File: src/rtl/vlsu_seq_load.sv
// -----------------------------------------------------------------------------
// vlsu_seq_load
//   Sequential load path of the VLSU. Accepts one load request at a time
//   (destination vreg/areg and beat count), consumes AXI R-channel beats and
//   turns each beat into a lockstep VRF write to all lanes. Beats land on
//   consecutive VRF addresses {set, off} starting at the destination
//   register's base set.
//
// Ports
//   clk_i, rst_ni            clock, asynchronous active-low reset
//   req_valid_i/req_ready_o  load request handshake (ready only when idle)
//   req_is_areg_i            destination is an accumulator register
//   req_reg_i                destination register index
//   req_nbeats_i             number of R beats to consume (0 allowed)
//   r_valid_i/r_ready_o      AXI R handshake
//   r_data_i, r_last_i       AXI R payload and RLAST
//   vrf_valid_o/vrf_ready_i  VRF write handshake, shared by all lanes
//   vrf_addr_o               {set, off} write address
//   vrf_data_o               write data; lane l takes slice l*LaneBits
//   done_o                   one-cycle completion pulse
//   err_o                    RLAST mismatch flag, valid with done_o
// -----------------------------------------------------------------------------
module vlsu_seq_load #(
  parameter int NrLanes    = 4,
  parameter int BusBits    = 512,
  parameter int NrBanks    = 4,
  parameter int NrVregs    = 16,
  parameter int NrAregs    = 16,
  parameter int SetPerVreg = 8,
  parameter int SetPerAreg = 16,
  // derived
  parameter int LaneBits     = BusBits / NrLanes,
  parameter int VAddrOffBits = $clog2(NrBanks),
  parameter int AregBaseSet  = NrVregs * SetPerVreg,
  parameter int NrSets       = AregBaseSet + NrAregs * SetPerAreg,
  parameter int VAddrSetBits = $clog2(NrSets),
  parameter int VAddrBits    = VAddrSetBits + VAddrOffBits,
  parameter int LenBits      = $clog2(SetPerAreg * NrBanks + 1),
  parameter int RegBits      = $clog2(NrVregs)
) (
  input  logic                 clk_i,
  input  logic                 rst_ni,
  input  logic                 req_valid_i,
  output logic                 req_ready_o,
  input  logic                 req_is_areg_i,
  input  logic [RegBits-1:0]   req_reg_i,
  input  logic [LenBits-1:0]   req_nbeats_i,
  input  logic                 r_valid_i,
  output logic                 r_ready_o,
  input  logic [BusBits-1:0]   r_data_i,
  input  logic                 r_last_i,
  output logic                 vrf_valid_o,
  input  logic                 vrf_ready_i,
  output logic [VAddrBits-1:0] vrf_addr_o,
  output logic [BusBits-1:0]   vrf_data_o,
  output logic                 done_o,
  output logic                 err_o
);

  typedef enum logic [1:0] {S_IDLE, S_RUN, S_DONE} state_e;

  state_e                r_state;
  state_e                w_state_next;
  logic [VAddrBits-1:0]  r_addr;        // address of the next beat
  logic [LenBits-1:0]    r_remaining;   // beats still expected
  logic                  r_err;
  logic                  r_vrf_valid;
  logic [VAddrBits-1:0]  r_vrf_addr;
  logic [BusBits-1:0]    r_vrf_data;

  logic                    w_req_hs;
  logic                    w_r_ready;
  logic                    w_r_hs;
  logic                    w_vrf_acc;
  logic                    w_last_beat;
  logic                    w_done;
  logic [VAddrSetBits-1:0] w_base_set;
  logic [VAddrBits-1:0]    w_base_addr;

  assign w_base_set = req_is_areg_i
    ? VAddrSetBits'(AregBaseSet) + VAddrSetBits'(req_reg_i) * VAddrSetBits'(SetPerAreg)
    : VAddrSetBits'(req_reg_i) * VAddrSetBits'(SetPerVreg);
  assign w_base_addr = {w_base_set, {VAddrOffBits{1'b0}}};

  // Single-entry output register: a new beat may enter in the same cycle
  // the current one is accepted, so steady flow runs at one beat per cycle.
  assign w_r_ready   = (r_state == S_RUN) && (!r_vrf_valid || vrf_ready_i);
  assign w_req_hs    = req_valid_i && (r_state == S_IDLE);
  assign w_r_hs      = r_valid_i && w_r_ready;
  assign w_vrf_acc   = r_vrf_valid && vrf_ready_i;
  assign w_last_beat = (r_remaining == LenBits'(1));
  assign w_done      = (r_state == S_DONE) && !r_vrf_valid;

  assign req_ready_o = (r_state == S_IDLE);
  assign r_ready_o   = w_r_ready;
  assign vrf_valid_o = r_vrf_valid;
  assign vrf_addr_o  = r_vrf_addr;
  assign done_o      = w_done;
  assign err_o       = w_done && r_err;

  // The write data is broadcast unchanged; each lane owns one slice.
  for (genvar gi = 0; gi < NrLanes; gi++) begin : g_lane
    assign vrf_data_o[gi*LaneBits +: LaneBits] = r_vrf_data[gi*LaneBits +: LaneBits];
  end

  always_comb begin
    w_state_next = r_state;
    case (r_state)
      S_IDLE: begin
        if (w_req_hs) begin
          w_state_next = (req_nbeats_i == '0) ? S_DONE : S_RUN;
        end
      end
      S_RUN: begin
        // Either the expected last beat or an early RLAST ends consumption;
        // DONE then waits for the output register to drain.
        if (w_r_hs && (w_last_beat || r_last_i)) begin
          w_state_next = S_DONE;
        end
      end
      S_DONE: begin
        if (w_done) begin
          w_state_next = S_IDLE;
        end
      end
      default: w_state_next = S_IDLE;
    endcase
  end

  always_ff @(posedge clk_i or negedge rst_ni) begin
    if (!rst_ni) begin
      r_state     <= S_IDLE;
      r_addr      <= '0;
      r_remaining <= '0;
      r_err       <= 1'b0;
      r_vrf_valid <= 1'b0;
      r_vrf_addr  <= '0;
      r_vrf_data  <= '0;
    end else begin
      r_state <= w_state_next;

      if (w_req_hs) begin
        r_addr      <= w_base_addr;
        r_remaining <= req_nbeats_i;
        r_err       <= 1'b0;
      end

      if (w_r_hs) begin
        r_vrf_valid <= 1'b1;
        r_vrf_addr  <= r_addr;
        r_vrf_data  <= r_data_i;
        // Plain increment: the offset wraps and carries into the set field.
        r_addr      <= r_addr + VAddrBits'(1);
        r_remaining <= r_remaining - LenBits'(1);
        if (w_last_beat) begin
          r_err <= r_err | ~r_last_i;
        end else if (r_last_i) begin
          r_err <= 1'b1;
        end
      end else if (w_vrf_acc) begin
        r_vrf_valid <= 1'b0;
      end

      if (w_done) begin
        r_err <= 1'b0;
      end
    end
  end

  // Requests larger than the destination register are illegal.
  a_nbeats_fit : assert property (@(posedge clk_i) disable iff (!rst_ni)
    w_req_hs |-> (req_nbeats_i <= (req_is_areg_i ? LenBits'(SetPerAreg * NrBanks)
                                                 : LenBits'(SetPerVreg * NrBanks))));

endmodule

File: config.mk
export PLATFORM = ihp-sg13g2
export DESIGN_NAME = vlsu_seq_load
export DESIGN_NICKNAME = d
export VERILOG_FILES = /design/src/rtl/vlsu_seq_load.sv
export SDC_FILE = /design/constraint.sdc
export NUM_CORES = 1
export LEC_CHECK = 0
export ABC_AREA = 1
export BUFFER_PORTS_ARGS = -buffer_cell sg13g2_buf_4
export CELL_PAD_IN_SITES_DETAIL_PLACEMENT = 1
export CELL_PAD_IN_SITES_GLOBAL_PLACEMENT = 1
export CORE_ASPECT_RATIO = 1.1
export CORE_MARGIN = 25
export CORE_UTILIZATION = 30
export DETAILED_ROUTE_END_ITERATION = 6
export GPL_TIMING_DRIVEN = 0
export PLACE_DENSITY = 0.78
export SLEW_MARGIN = 40
export SYNTH_ARGS = -nofsm -noshare
export SYNTH_HDL_FRONTEND = slang
export SYNTH_SLANG_ARGS = --single-unit
File: constraint.sdc
create_clock -name clk_i -period 1.1 [get_ports clk_i]
set_clock_uncertainty 0.15 [all_clocks]
set_input_delay 0.055 -clock clk_i [delete_from_list [all_inputs] [get_ports clk_i]]
set_output_delay 0.055 -clock clk_i [all_outputs]
set_load 0.005 [all_outputs]
File: ihp-sg13g2_excerpts/config.mk
# Excerpt of ihp-sg13g2/config.mk
# A value set with ?= is a default, which the design's own settings replace.
export DONT_USE_CELLS += \
sg13g2_lgcp_1 \
sg13g2_sighold \
sg13g2_slgcp_1 \
sg13g2_dfrbp_2
export CORE_MARGIN ?= 17.5
export PLACE_DENSITY ?= 0.65
export MIN_ROUTING_LAYER    ?= Metal2
export MAX_ROUTING_LAYER    ?= Metal5
File: ihp-sg13g2_excerpts/tech.lef
# Excerpt of ihp-sg13g2/lef/sg13g2_tech.lef
LAYER Metal2
  TYPE ROUTING ;
  DIRECTION VERTICAL ;
  PITCH 0.48 ;
  WIDTH 0.20 ;
END Metal2
LAYER Metal3
  TYPE ROUTING ;
  DIRECTION HORIZONTAL ;
  PITCH 0.42 ;
  WIDTH 0.20 ;
END Metal3
LAYER Metal4
  TYPE ROUTING ;
  DIRECTION VERTICAL ;
  PITCH 0.48 ;
  WIDTH 0.20 ;
END Metal4
LAYER Metal5
  TYPE ROUTING ;
  DIRECTION HORIZONTAL ;
  PITCH 0.42 ;
  WIDTH 0.20 ;
END Metal5
# Excerpt of ihp-sg13g2/lef/sg13g2_stdcell.lef
SITE CoreSite
  CLASS CORE ;
  SIZE 0.48 BY 3.78 ;
END CoreSite
File: ihp-sg13g2_excerpts/setRC.tcl
# Excerpt of ihp-sg13g2/setRC.tcl
# Resistance in kohm and capacitance in pF, per um of wire. Final timing uses extracted values instead.
set_layer_rc -layer Metal2 -resistance 2.53519E-03 -capacitance 1.69121E-04
set_layer_rc -layer Metal3 -resistance 1.54329E-03 -capacitance 1.82832E-04
set_layer_rc -layer Metal4 -resistance 6.31424E-04 -capacitance 1.66454E-04
set_layer_rc -layer Metal5 -resistance 6.84051E-04 -capacitance 8.57431E-05
set_wire_rc -signal -resistance 2.07259E-03 -capacitance 1.73072E-04
set_wire_rc -clock -resistance 2.48603E-03 -capacitance 1.44812E-04
File: ihp-sg13g2_excerpts/cells.lib
/* An excerpt, not the whole library; the values are those that the flow read. Cells: for some kinds
   of gate, the type with the most total area after synthesis of run 1. Some cells of the worst
   setup path after synthesis of run 1 are included. Delay tables are given for some arcs of that
   path. Other cells, attributes and tables are omitted. */
/* ihp-sg13g2/lib/sg13g2_stdcell_typ_1p20V_25C.lib */
library (sg13g2_stdcell_typ_1p20V_25C) {
  delay_model : table_lookup;
  capacitive_load_unit (1,pf);
  leakage_power_unit : "1pW";
  time_unit : "1ns";
  voltage_unit : "1V";
  input_threshold_pct_fall : 50;
  input_threshold_pct_rise : 50;
  nom_temperature : 25;
  nom_voltage : 1.2;
  output_threshold_pct_fall : 50;
  output_threshold_pct_rise : 50;
  slew_lower_threshold_pct_fall : 20;
  slew_lower_threshold_pct_rise : 20;
  slew_upper_threshold_pct_fall : 80;
  slew_upper_threshold_pct_rise : 80;
  operating_conditions (sg13g2_stdcell_typ_1p20V_25C) {
    process : 1;
    temperature : 25;
    voltage : 1.2;
  }
  lu_table_template (TIMING_DELAY_7x7ds1) {
    variable_1 : input_net_transition;
    variable_2 : total_output_net_capacitance;
  }
  cell (sg13g2_buf_4) {
    area : 14.5152;
    cell_leakage_power : 337.354;
    pin (X) {
      direction : "output";
      function : "A";
    }
    pin (A) {
      direction : "input";
      capacitance : 0.00370215;
    }
  }
  cell (sg13g2_buf_8) {
    area : 23.5872;
    pin (X) {
      direction : "output";
      function : "A";
      timing () {
        related_pin : "A";
        timing_sense : positive_unate;
        timing_type : combinational;
        cell_fall (TIMING_DELAY_7x7ds1) {
          index_1 ("0.0186, 0.0966, 0.174, 0.3294, 0.6408, 1.263, 2.5074");
          index_2 ("0.001, 0.1872, 0.312, 0.5184, 0.864, 1.44, 2.4");
          values ( \
            "0.0630408, 0.128584, 0.164302, 0.222447, 0.319423, 0.480942, 0.749679", \
            "0.100198, 0.166951, 0.202729, 0.260967, 0.357986, 0.519298, 0.787991", \
            "0.124937, 0.193854, 0.229647, 0.287936, 0.384826, 0.546217, 0.814808", \
            "0.160674, 0.234479, 0.270332, 0.328381, 0.425315, 0.58644, 0.855168", \
            "0.209615, 0.292884, 0.329405, 0.386781, 0.483137, 0.643491, 0.912004", \
            "0.270826, 0.368124, 0.405768, 0.465241, 0.5607, 0.720198, 0.98756", \
            "0.347584, 0.465706, 0.509064, 0.569767, 0.666411, 0.82741, 1.09411" \
          );
        }
      }
    }
    pin (A) {
      direction : "input";
      capacitance : 0.00856578;
    }
  }
  cell (sg13g2_dfrbpq_1) {
    area : 48.9888;
    cell_leakage_power : 510.516;
    pin (Q) {
      direction : "output";
      function : "IQ";
    }
    pin (CLK) {
      direction : "input";
      capacitance : 0.00276968;
    }
    pin (D) {
      direction : "input";
      capacitance : 0.00141962;
    }
    pin (RESET_B) {
      direction : "input";
      capacitance : 0.00508666;
    }
    ff (IQ,IQN) {
      clear : "RESET_B'";
      clocked_on : "CLK";
      next_state : "D";
    }
  }
  cell (sg13g2_mux2_1) {
    area : 18.144;
    cell_leakage_power : 246.339;
    pin (X) {
      direction : "output";
      function : "(!S*A0)+(S*A1)";
    }
    pin (A0) {
      direction : "input";
      capacitance : 0.00278055;
    }
    pin (A1) {
      direction : "input";
      capacitance : 0.00288461;
    }
    pin (S) {
      direction : "input";
      capacitance : 0.00505031;
    }
  }
  cell (sg13g2_nand2_1) {
    area : 7.2576;
    cell_leakage_power : 81.2456;
    pin (Y) {
      direction : "output";
      function : "!(A*B)";
    }
    pin (A) {
      direction : "input";
      capacitance : 0.00288593;
    }
    pin (B) {
      direction : "input";
      capacitance : 0.00297812;
    }
  }
  cell (sg13g2_nand2_2) {
    area : 10.8864;
    pin (Y) {
      direction : "output";
      function : "!(A*B)";
      timing () {
        related_pin : "B";
        timing_sense : negative_unate;
        timing_type : combinational;
        cell_fall (TIMING_DELAY_7x7ds1) {
          index_1 ("0.0186, 0.0966, 0.174, 0.3294, 0.6408, 1.263, 2.5074");
          index_2 ("0.001, 0.0468, 0.078, 0.1296, 0.216, 0.36, 0.6");
          values ( \
            "0.0335398, 0.133185, 0.199677, 0.309473, 0.493418, 0.799786, 1.31017", \
            "0.0573555, 0.170153, 0.237361, 0.347459, 0.53152, 0.838136, 1.34871", \
            "0.0707263, 0.201703, 0.271956, 0.383336, 0.567648, 0.874229, 1.38559", \
            "0.0874377, 0.253501, 0.332187, 0.450887, 0.638709, 0.946017, 1.45676", \
            "0.109149, 0.33448, 0.431088, 0.567201, 0.771483, 1.08904, 1.60204", \
            "0.141235, 0.454795, 0.580609, 0.752435, 0.993675, 1.34648, 1.8855", \
            "0.190172, 0.620193, 0.797667, 1.02807, 1.33693, 1.76615, 2.37824" \
          );
        }
      }
    }
    pin (A) {
      direction : "input";
      capacitance : 0.00559162;
    }
    pin (B) {
      direction : "input";
      capacitance : 0.00571313;
    }
  }
  cell (sg13g2_o21ai_1) {
    area : 9.072;
    cell_leakage_power : 126.64;
    pin (Y) {
      direction : "output";
      function : "!((A1+A2)*B1)";
    }
    pin (A1) {
      direction : "input";
      capacitance : 0.00337155;
    }
    pin (A2) {
      direction : "input";
      capacitance : 0.0033406;
    }
    pin (B1) {
      direction : "input";
      capacitance : 0.00320963;
    }
  }
}
# Cells and area after synthesis of run 1, for the excerpt's cell types
[synth_cells_by_type]
columns = ["cell_type", "n", "total_area_um2"]
rows = [
  ["dfrbpq_1", 545, 26698.9],
  ["mux2_1", 512, 9289.7],
  ["buf_4", 50, 725.8],
  ["buf_8", 12, 283.0],
  ["nand2_1", 38, 275.8],
  ["o21ai_1", 23, 208.7],
  ["nand2_2", 6, 65.3],
  ["other types (21)", 107, 1010.4],
  ["all cells", 1293, 38557.6],
]

# Worst setup path after synthesis of run 1, arc by arc
# No wires, ideal clock.
[synth_path_start]
kind = "reg2reg"
launch_clk_at_ns = 0.0000
[synth_arcs]
columns = ["cell_type", "pins", "edges", "input_transition_ns", "output_load_pF", "cell_delay_ns", "out_arrival_ns"]
rows = [
  ["dfrbpq_1", "CLK->Q", "rise->rise", 0.0000, 0.0181, 0.1972, 0.1972],
  ["nand2_2", "B->Y", "rise->fall", 0.0830, 0.0077, 0.0694, 0.2666],
  ["a21oi_2", "B1->Y", "fall->rise", 0.0416, 0.0136, 0.0863, 0.3528],
  ["nand2_2", "A->Y", "rise->fall", 0.0847, 0.0084, 0.0646, 0.4174],
  ["buf_8", "A->X", "fall->fall", 0.0488, 0.0476, 0.0940, 0.5114],
  ["buf_16", "A->X", "fall->fall", 0.0341, 0.0507, 0.0794, 0.5908],
  ["buf_16", "A->X", "fall->fall", 0.0259, 0.0700, 0.0789, 0.6697],
  ["buf_8", "A->X", "fall->fall", 0.0292, 0.0500, 0.0854, 0.7551],
  ["mux2_1", "S->X", "fall->rise", 0.0344, 0.0014, 0.1236, 0.8786],
]
[synth_path_end]
t_arrival_ns = 0.8786
required_time_ns = 0.8321
setup_slack_ns = -0.0466

==> results by group, run 1 <==
Synthesis
  – Mean Syn Cell Area: 29.8 um^2
  – Register area share after synthesis: 0.692
  – Area fraction of the dominant cell type after synthesis: 0.692
  – Yosys reg bits: 545
  – Synth Warn #: 1
  – Cell with the most instances after synthesis: dfrbpq_1
  – Area leader, netlist: dfrbpq_1
  – Synth area leaders: dfrbpq_1, mux2_1, buf_4, buf_8, nand2_1
  – Mapped Area: 38,600 um^2
  – Ys flop type: dfrbpq_1
  – Post-synthesis cell type count: 28
  – Post-Synthesis Cells: 1,293
  – Synth top cells by count: dfrbpq_1, mux2_1, buf_4
  – Post-Syn Nets: 1,823

Place
  – HPWL Detailed: 124,000 um
  – Gpl congestion: 0.654
  – Count of input and output buffers: 1,056
  – Placed Instances: 2,508

STA
  – Worst setup margin: -0.404 ns
  – Fin crit share: 1.37
  – Relative slew slack: 0.859
  – Final setup vio count: 664
  – Max-fanout violation count: 1
  – RSZ-0062 raised after global routing: true
  – Fmax: 0.665 GHz
  – Final Hold Viols: 0
  – Slew @ Worst Pin: 0.354 ns
  – Fin crit period: 1.50 ns
  – Max-slew violation count: 0

Detailed routing
  – Post-detailed-route DRC marker count: 0
  – Initial detailed-routing violation count: 1,648
  – Number of vias per cell: 6.44
  – 1st-pass router iterations: 5
  – Vias: 20.6k
  – Drt wl/cell: 58.4 um
  – Routed wire length: 187,000 um
  – ANT nets after route: 0

Die
  – Top-Level Pins: 1,058
  – Die Wd: 392 um
  – Die ar.: 167,000 um^2
  – Die Height: 426 um
  – CORE AREA: 128,000 um^2
  – Initial core utilization: 0.302
  – Tap cell count: 0
  – Cell Rows: 99

Clock network
  – Deepest clock path buffer count: 3
  – Worst-Skew Late Latency: 0.34 ns
  – CTS Sinks: 545
  – Clk pin slew, worst setup/hold paths: 0.03 ns
  – CTS H-Tree Depth: 4
  – CTS Buf Count: 86
  – CTS root buffer: buf_16
  – CTS tree: done

Global routing
  – Vias in the first global route: 21.2k
  – Largest net degree at the start of global routing: 17
  – All-Layer GR Usage: 0.137
  – Initial antenna violation count: 4
  – Overflow after GRT: 0
  – First-pass GRT wire length: 242,000 um

Setup path
  – Worst Path Buf+Inv: 7
  – WP data arrival: 1.56 ns
  – CP max stage delay: 0.19 ns
  – CP endpoint kind: register
  – Top delay family on crit path: buffers and inverters
  – R2R setup slack: -0.40 ns
  – Critical-path top delay cell: dfrbpq_2
  – Worst-path fanout max: 8
  – CP startpoint kind: register
  – WS Path Type: register to register
  – Crit path cell chain: inv_4, nand2_2, a21oi_2, nand2_2, buf_8, buf_1, buf_1, nand2_2, buf_8, buf_8, inv_4, o21ai_1, nand2_1
  – Req. time, crit path: 1.15 ns

Flow run
  – Max_cap viols: 0

Cells and area
  – Final #Nets: 3,712
  – Synth-to-Final Area Change: 85.3%
  – Share of cells above drive strength 1: 0.423
  – Post-route insts no fill: 3,195
  – Fillers: 7,137

Power and ir drop
  – Leak: 4110 nW
  – Power Total: 99.8 mW
  – Maximum vdd drop: 0.0202 V
  – Power per Cell Area: 1400 nW/um^2

Min path
  – Hold WC Path Type: input pin to async pin

Run status
  – Outcome: finished, violations left
  – Violated checks: max-fanout violations, negative setup slack
-- routing by layer --
layer   up-vias  routed length, um  share of wire  track usage
Metal1     8826                  -              -            -
Metal2    10974             108000           0.58        0.375
Metal3      765              69900           0.37        0.186
Metal4       15               8880          0.048      0.00926
Metal5        -                 98        0.00053            0
-- cell type report --
cell class                 instances  area (um^2)  share of cell area
antenna                            2         10.9            0.000152
buffer                            63         1890              0.0265
clock buffer                      98         4450              0.0622
clock inverter                     1         5.44           0.0000762
inverter                          27          180             0.00251
multi-input combinational        657        10700               0.149
sequential                       545        26700               0.374
timing repair buffer            1802        27600               0.386
-- path summary, 6_finish.rpt --
check                                          start                     endpoint  cells past startpoint
hold reg to reg            vrf_addr_o[7]$_DFFE_PN0P_    vrf_addr_o[7]$_DFFE_PN0P_                      2
min in group clk_i                         r_valid_i   vrf_data_o[89]$_DFFE_PN0P_                      6
hold / removal                                rst_ni  vrf_data_o[239]$_DFFE_PN0P_                      2
setup / recovery              r_state[1]$_DFFE_PN0P_        r_addr[3]$_DFFE_PN0P_                     13
max in group asynchronous                     rst_ni   vrf_data_o[54]$_DFFE_PN0P_                      5
setup reg to reg              r_state[1]$_DFFE_PN0P_        r_addr[3]$_DFFE_PN0P_                     13
-- cell usage in the layout, fill, tap and decap left out --
cell | synthesis | routed
a21o_1 | 1 | 1
a21oi_1 | 18 | 14
a21oi_2 | 1 | 5
a221oi_1 | 1 | 1
a22oi_1 | 6 | 6
antennanp | 0 | 2
buf_1 | 0 | 121
buf_16 | 2 | 157
buf_2 | 0 | 14
buf_4 | 50 | 1080
buf_8 | 12 | 61
dfrbpq_1 | 545 | 540
dfrbpq_2 | 0 | 5
dlygate4sd3_1 | 0 | 530
inv_1 | 22 | 22
inv_2 | 2 | 2
inv_4 | 2 | 3
inv_8 | 1 | 1
mux2_1 | 512 | 510
mux2_2 | 0 | 2
nand2_1 | 38 | 37
nand2_2 | 6 | 7
nand2b_1 | 5 | 4
nand2b_2 | 0 | 1
nand3_1 | 13 | 13
nand4_1 | 2 | 2
nor2_1 | 16 | 9
nor2_2 | 1 | 8
nor2b_1 | 3 | 3
nor3_1 | 4 | 3
nor3_2 | 3 | 4
nor4_1 | 2 | 2
o21ai_1 | 23 | 23
xnor2_1 | 1 | 1
xor2_1 | 1 | 1
-- state kept, by name (all words and copies together) (netlist names) --
register     cells
vrf_addr_o      11
r_state          2
r_err            1
r_remaining      7
vrf_data_o     512
r_addr          11
vrf_valid_o      1
-- power by group --
group	switching [mW]	internal, mW
registers	5.11	40.5
clock network	6.96	12.9
logic	13.0	21.3
total	25.0	74.7
-- what timing repair did --
action                                 in CTS  in global routing
setup endpoints to repair                 811                650
setup buffers                              12                 47
endpoints found under the hold margin     530                  6
gates resized for setup                   195                109
pin swaps                                   6                 12
hold buffers                              524                  6
-- cell families (layout without fill, tap and decap cells) --
group,count (synthesis),in the layout,synth area share
compound gates,50,50,0.0124
flops,545,545,0.692
xor+xnor,2,2,0.000753
mux,512,512,0.241
simple gates,93,93,0.0204
buf+inv,91,1991,0.0330
other cells,0,2,0
-- metrics by stage --
stage	hold WS (ns)	utilization	worst slack [ns]	TNS [ns]	instance area (um^2)
2_1_floorplan	-0.0134	-	-0.0391	-11.54	38800
3_3_place_gp	0.0721	0.424	-3.14	-1515.30	54100
3_5_place_dp	0.0883	0.433	-1.15	-631.86	55300
4_1_cts	-0.189	0.545	-0.330	-117.39	69700
5_1_grt	0.000674	0.559	-0.506	-197.98	71500
6_report	0.0364	0.559	-0.404	-152.62	71500
Note: power is estimated with default switching activity, not from simulation.
==> run 2, diff against run 1 <==
Settings changed: ABC_AREA 1 to default, CORE_MARGIN 25 to 17, PLACE_DENSITY 0.78 to 0.77.
==> run 2 against run 1 <==
  * The run still ends with max-fanout violations, negative setup slack unresolved
  * Non-clock buffer count is 54 higher
  * Core utilization grew 2.2 points
  * Flip-flop and latch count did not move
  * Die area fell by 6.3%
  * Maximum frequency is 0.10% lower
  * Synthesized cell count down 1.5%
  * Clock power is essentially flat
  * Combinational power up 11%
  * Design area up 4.8%
  * Largest power group unchanged
==> results by group, run 2 <==
Detailed routing
  – Number of vias per cell: 6.38 (-0.90%)
  – Drt wl/cell: 59.2 um (+1.3%)
  – DR WL Metal4: 10,500 um (+18%)
  – Vias: 20.6k (-0.063%)
  – Post-detailed-route DRC marker count: 0 (unchanged)
  – 1st-pass router iterations: 5 (unchanged)
  – WL Metal3: 72,900 um (+4.2%)
  – ANT nets after route: 0 (unchanged)
  – Metal2 Routed Length: 107,000 um (-0.63%)
  – Initial detailed-routing violation count: 1,767 (+7.2%)
  – Routed wire length: 191,000 um (+2.1%)

Die
  – Cell Rows: 99 (unchanged)
  – Die Wd: 379 um (-3.4%)
  – Tap cell count: 0 (unchanged)
  – Top-Level Pins: 1,058 (unchanged)
  – Die ar.: 156,000 um^2 (-6.3%)
  – Initial core utilization: 0.304 (+0.00235)
  – CORE AREA: 129,000 um^2 (+0.84%)
  – Die Height: 413 um (-3.0%)

Cells and area
  – Most frequent cells in the layout: buf_4, dfrbpq_1, dlygate4sd3_1
  – Most common cell after layout, fill and taps aside: buf_4
  – Design Area, Final: 74,800 um^2 (+4.8%)
  – Synth-to-Final Area Change: 91.0%
  – Final #Nets: 3,737 (+0.67%)
  – Share of cells above drive strength 1: 0.431 (+0.00852)
  – Number of flip-flops in the largest register: 512 (unchanged)

Synthesis
  – Cell with the most instances after synthesis: dfrbpq_1
  – Mapped Area: 39,200 um^2 (+1.6%)
  – Ys flop type: dfrbpq_1
  – Area leader, netlist: dfrbpq_1
  – Yosys reg bits: 545 (unchanged)
  – Register area share after synthesis: 0.681 (-0.0111)
  – Synth area leaders: dfrbpq_1, mux2_1, buf_8, buf_16, o21ai_1
  – Post-Syn Nets: 1,803 (-1.1%)
  – Mean Syn Cell Area: 30.8 um^2 (+3.2%)
  – Synth Warn #: 1 (unchanged)
  – Post-Synthesis Cells: 1,273 (-1.5%)
  – Synth top cells by count: dfrbpq_1, mux2_1, buf_8
  – Area fraction of the dominant cell type after synthesis: 0.681 (-0.0111)
  – Post-synthesis cell type count: 32 (+14%)

Flow run
  – Max_cap viols: 0 (unchanged)

STA
  – Worst setup margin: -0.406 ns (-0.00155 ns)
  – Fin crit period: 1.51 ns (+0.00155 ns)
  – Fmax: 0.664 GHz (-0.10%)
  – Final Hold Viols: 0 (unchanged)
  – Fin crit share: 1.37 (+0.00141)
  – Max-fanout violation count: 1 (unchanged)
  – RSZ-0062 raised after global routing: true
  – Final setup vio count: 573 (-14%)
  – Max-slew violation count: 0 (unchanged)
  – Relative slew slack: 0.862 (+0.00350)
  – Slew @ Worst Pin: 0.345 ns (-0.00877 ns)

Run status
  – Outcome: finished, violations left
  – Violated checks: max-fanout violations, negative setup slack

Power and ir drop
  – Maximum vdd drop: 0.0237 V (+17%)
  – Power per Cell Area: 1380 nW/um^2 (-0.91%)
  – Leak: 4100 nW (-0.24%)
  – Power Total: 104 mW (+3.8%)

Place
  – Placement Cell Area: 56,700 um^2 (+2.6%)
  – Count of input and output buffers: 1,056 (unchanged)
  – HPWL Detailed: 126,000 um (+1.0%)
  – Gpl congestion: 0.678 (+3.7%)

Clock network
  – Number of hold buffers added after CTS: 531 (+1.3%)
  – CTS root buffer: buf_16
  – Worst-Skew Late Latency: 0.33 ns (about the same)
  – CTS Buf Count: 86 (unchanged)
  – Deepest clock path buffer count: 3 (unchanged)
  – CTS H-Tree Depth: 4 (unchanged)
  – CTS tree: done
  – Clk pin slew, worst setup/hold paths: 0.03 ns (about the same)
  – CTS Sinks: 545 (unchanged)

Setup path
  – Most used cell along the critical path: buf_16
  – Top delay family on crit path: buffers and inverters
  – CP Depth: 9 (-4)
  – Worst Reg-to-Reg Cells: 9 (-4)
  – WP data arrival: 1.55 ns (about the same)
  – Worst R2R End: vrf_data_o[400]$_DFFE_PN0P_
  – Critical-path top delay cell: dfrbpq_2
  – WS Path Type: register to register
  – CP startpoint kind: register
  – Req. time, crit path: 1.14 ns (about the same)
  – CP max stage delay: 0.19 ns (about the same)
  – CP startpoint: r_state[0]$_DFFE_PN0P_
  – Worst-path fanout max: 8 (unchanged)
  – Crit path cell chain: nor2b_2, and3_2, buf_16, buf_2, buf_16, buf_16, buf_16, buf_16, mux2_1
  – CP endpoint kind: register
  – RR Startpoint: r_state[0]$_DFFE_PN0P_
  – End point of the critical path: vrf_data_o[400]$_DFFE_PN0P_
  – R2R setup slack: -0.41 ns (about the same)
  – Worst Path Buf+Inv: 6 (-1)

Global routing
  – Largest net degree at the start of global routing: 17 (unchanged)
  – First-pass GRT wire length: 244,000 um (+1.2%)
  – Initial antenna violation count: 10 (+6)
  – Overflow after GRT: 0 (unchanged)
  – All-Layer GR Usage: 0.149 (+0.0115)
  – Vias in the first global route: 21.3k (+0.50%)

Min path
  – Hold WC Path Type: input pin to register
## run 2: timing repair
item | in CTS | in global routing
pin swaps | 7 | 13
endpoints found under the hold margin | 534 | 1
setup buffers | 69 | 38
resized for setup | 315 | 86
gates cloned | 0 | 0
endpoints found under the setup margin | 683 | 597
## run 2: how the worst min path moves through the flow
| stage | from | to | slack (ns) | cells past startpoint |
|---|---|---|---|---|
| 4_1_cts | vrf_ready_i | vrf_valid_o$_DFFE_PN0P_ | -0.11 | 5 |
| 2_1_floorplan | rst_ni | r_addr[0]$_DFFE_PN0P_ | 0.002 | 0 |
| 3_5_place_dp | r_data_i[327] | vrf_data_o[327]$_DFFE_PN0P_ | 0.10 | 2 |
| 5_1_grt | vrf_ready_i | vrf_valid_o$_DFFE_PN0P_ | -0.09 | 5 |
| 3_3_place_gp | r_data_i[160] | vrf_data_o[160]$_DFFE_PN0P_ | 0.1 | 2 |
| 6_report | vrf_ready_i | vrf_valid_o$_DFFE_PN0P_ | 0.02 | 5 |
## run 2: power by group
group	total (mW)	switching [mW]	internal [mW]
combinational	38.1	13.8	24.3
sequential	45.6	5.07	40.5
clock	19.9	6.99	12.9
total	104	25.9	77.7
## run 2: cell type report
cell class                      count  area, um^2
Antenna cell                        4        21.8
Buffer                             66        2600
Clock buffer                       98        4450
Clock inverter                      1        5.44
Fill cell                        6942       53900
Inverter                           14        76.2
Multi-Input combinational cell    641       10800
Sequential cell                   545       26700
Timing Repair Buffer             1853       30200
## run 2: cell families after synthesis
| kind of cell | Yosys count | synth area share |
|---|---|---|
| flops | 545 | 0.681 |
| mux | 530 | 0.245 |
| buf+inv | 87 | 0.0453 |
| simple gates | 72 | 0.0171 |
| compound gates | 36 | 0.00972 |
| xor+xnor | 3 | 0.00111 |
## run 2: tightest hold or removal path, stage by stage
cell and delay [ns]:
buf_4 0.06, nand2b_2 0.11, buf_1 0.09, buf_1 0.08
nand2_1 0.06
## run 2: routing by layer
layer / vias up / part of all wire / GRT usage
Metal5: - / 0.00082 / 0
Metal4: 20 / 0.055 / 0.0121
Metal3: 766 / 0.38 / 0.206
Metal2: 10907 / 0.56 / 0.397
Metal1: 8874 / - / -
## run 2: through the flow
stage | hold WS (ns) | instances | setup WS (ns) | setup TNS, ns | util
6_report | 0.0219 | 3222 | -0.406 | -163.83 | 0.581
3_3_place_gp | 0.0990 | 2329 | -2.84 | -1553.26 | 0.431
3_5_place_dp | 0.101 | 2490 | -1.39 | -677.06 | 0.440
2_1_floorplan | 0.00201 | 1273 | -0.127 | -50.50 | -
4_1_cts | -0.108 | 3186 | -0.365 | -153.09 | 0.572
5_1_grt | -0.0899 | 3222 | -0.500 | -195.42 | 0.581
==> run 3, diff against run 2 <==
Settings changed: PLACE_DENSITY 0.77 to 0.74.
==> run 3 against run 2 <==
  * The flow still finishes with violations (max-fanout violations, negative setup slack)
  * Sequential share of layout area fell by 0.21 points
  * Critical endpoint is now vrf_data_o[443]$_DFFE_PN0P_
  * Worst setup slack improved by 0.072 ns
  * Largest power group unchanged
  * Highest routed layer unchanged
  * Design area rose by 0.61%
  * Combinational power barely moved
==> results by group, run 3 (synthesized netlist as in run 2, its figures left out) <==
Cells and area
  – Design Area, Final: 75,300 um^2 (+0.61%)
  – Number of flip-flops in the largest register: 512 (unchanged)
  – Final #Nets: 3,742 (+0.13%)
  – Share of cells above drive strength 1: 0.436 (+0.00492)
  – Post-layout util: 0.585 (+0.00355)
  – Most frequent cells in the layout: buf_4, dfrbpq_1, dlygate4sd3_1
  – Most common cell after layout, fill and taps aside: buf_4
  – Synth-to-Final Area Change: 92.2%
  – Post-route insts no fill: 3,225 (+0.093%)

Power and ir drop
  – Leak: 4090 nW (-0.26%)
  – Power Total: 104 mW (about the same)
  – Maximum vdd drop: 0.0171 V (-28%)
  – Power per Cell Area: 1380 nW/um^2 (-0.62%)

STA
  – Fmax: 0.698 GHz (+5.1%)
  – Worst setup margin: -0.334 ns (+0.0724 ns)
  – Fin crit share: 1.30 (-0.0658)
  – Final Hold Viols: 0 (unchanged)
  – Max-fanout violation count: 1 (unchanged)
  – Final setup vio count: 549 (-4.2%)
  – Relative slew slack: 0.872 (+0.00972)
  – RSZ-0062 raised after global routing: true
  – Fin crit period: 1.43 ns (-0.0724 ns)
  – Max-slew violation count: 0 (unchanged)
  – Slew @ Worst Pin: 0.321 ns (-0.0244 ns)
  – Hold Slack: 0.00869 ns (-0.0132 ns)
  – Setup_tns: -143.13 ns (+20.70 ns)

Flow run
  – Max_cap viols: 0 (unchanged)

Detailed routing
  – Number of vias per cell: 6.43 (+0.67%)
  – Initial detailed-routing violation count: 1,628 (-7.9%)
  – Routed wire length: 188,000 um (-1.6%)
  – Vias: 20.7k (+0.76%)
  – Drt wl/cell: 58.2 um (-1.7%)
  – Post-detailed-route DRC marker count: 0 (unchanged)
  – 1st-pass router iterations: 7 (+2)
  – ANT nets after route: 0 (unchanged)

Global routing
  – Initial antenna violation count: 16 (+6)
  – Largest net degree at the start of global routing: 17 (unchanged)
  – Vias in the first global route: 21.4k (+0.31%)
  – First-pass GRT wire length: 240,000 um (-1.8%)
  – Overflow after GRT: 0 (unchanged)
  – All-Layer GR Usage: 0.145 (-0.00389)

Die
  – Top-Level Pins: 1,058 (unchanged)
  – CORE AREA: 129,000 um^2 (unchanged)
  – Cell Rows: 99 (unchanged)
  – Tap cell count: 0 (unchanged)
  – Die Wd: 379 um (unchanged)
  – Initial core utilization: 0.304 (unchanged)
  – Die ar.: 156,000 um^2 (unchanged)
  – Die Height: 413 um (unchanged)

Setup path
  – Worst R2R End: vrf_data_o[443]$_DFFE_PN0P_
  – Worst-path fanout max: 8 (unchanged)
  – CP max stage delay: 0.22 ns (+0.03 ns)
  – Most used cell along the critical path: buf_16
  – Critical-path top delay cell: dfrbpq_1
  – WP data arrival: 1.50 ns (-0.05 ns)
  – WS Path Type: register to register
  – R2R setup slack: -0.33 ns (+0.07 ns)
  – Worst Reg-to-Reg Cells: 9 (unchanged)
  – CP startpoint kind: register
  – CP endpoint kind: register
  – RR Startpoint: r_state[1]$_DFFE_PN0P_
  – Crit path cell chain: nor2b_2, and3_2, buf_16, buf_8, buf_16, buf_16, buf_16, buf_16, mux2_1
  – Req. time, crit path: 1.16 ns (+0.02 ns)

Min path
  – Hold Path Sink: vrf_valid_o$_DFFE_PN0P_
  – Hold path depth: 5 (unchanged)
  – Hold WC Path Type: input pin to register
  – Hold_sp: vrf_ready_i

Place
  – Gpl congestion: 0.661 (-2.5%)
  – Placement Cell Area: 56,700 um^2 (about the same)
  – Post-place setup slack: -1.37 ns (+0.0253 ns)
  – Placed Instances: 2,489 (-0.040%)
  – HPWL Detailed: 122,000 um (-2.9%)
  – Count of input and output buffers: 1,056 (unchanged)

Clock network
  – CTS H-Tree Depth: 4 (unchanged)
  – CTS Sinks: 545 (unchanged)
  – Number of hold buffers added after CTS: 532 (+0.19%)
  – CTS Buf Count: 86 (unchanged)
  – CTS tree: done
  – CTS root buffer: buf_16
  – Worst-Skew Late Latency: 0.34 ns (about the same)
  – Deepest clock path buffer count: 3 (unchanged)
  – Clk pin slew, worst setup/hold paths: 0.03 ns (about the same)

Run status
  – Outcome: finished, violations left
  – Violated checks: max-fanout violations, negative setup slack
[run 3: cell count changes in the layout (fill, tap and decap cells not counted), moves of 5 or more]
cell / change
buf_8: +21
buf_1: -9
buf_4: -6
buf_2: -5
nand2_1: -5
nand2_2: +5
[run 3: layout make-up]
class | instances | area, um^2
diodes | 2 | 10.9
plain buffers | 57 | 2360
clock buffers | 98 | 4450
clock inverters | 1 | 5.44
fillers | 6892 | 53500
inverters | 14 | 76.2
multi-input cells | 641 | 10800
flip-flops and latches | 545 | 26700
repair buffers | 1867 | 30900
[run 3: layer usage]
metal | share of wire | track usage | wire length, um
Metal4 | 0.045 | 0.00915 | 8510
Metal5 | 0.0015 | 0 | 272
Metal3 | 0.40 | 0.209 | 74400
Metal2 | 0.56 | 0.379 | 104000
[run 3: what timing repair did]
item                       4_1_cts  5_1_grt
pin swaps                       16       19
setup endpoints to repair      877      581
setup buffers                   84       45
cloned                           0        0
hold endpoints to repair       534        1
resized for setup              345      135
[run 3: worst max path at each step]
stage,from,to,slack [ns],cells after the start
finish,r_state[1]$_DFFE_PN0P_,vrf_data_o[443]$_DFFE_PN0P_,-0.33,9
global route,r_state[0]$_DFFE_PN0P_,vrf_data_o[406]$_DFFE_PN0P_,-0.40,9
CTS,r_state[0]$_DFFE_PN0P_,vrf_data_o[143]$_DFFE_PN0P_,-0.35,8
detailed placement,r_state[0]$_DFFE_PN0P_,vrf_data_o[181]$_DFFE_PN0P_,-1.37,8
global placement,rst_ni,vrf_data_o[502]$_DFFE_PN0P_,-2.95,1
floorplan,r_state[0]$_DFFE_PN0P_,r_addr[10]$_DFFE_PN0P_,-0.13,6
[run 3: report_power, final]
part           switching [mW]  total, mW  internal [mW]
Clock                    6.98       19.9           12.9
Sequential               4.99       45.5           40.5
Combinational            13.4       38.1           24.7
[run 3: worst max-delay path, delay by kind of cell, from the launching register on]
| kind | cells | cell delay [ns] |
|---|---|---|
| simple gates | 2 | 0.27 |
| flops | 1 | 0.22 |
| mux | 1 | 0.18 |
| buf+inv | 6 | 0.48 |
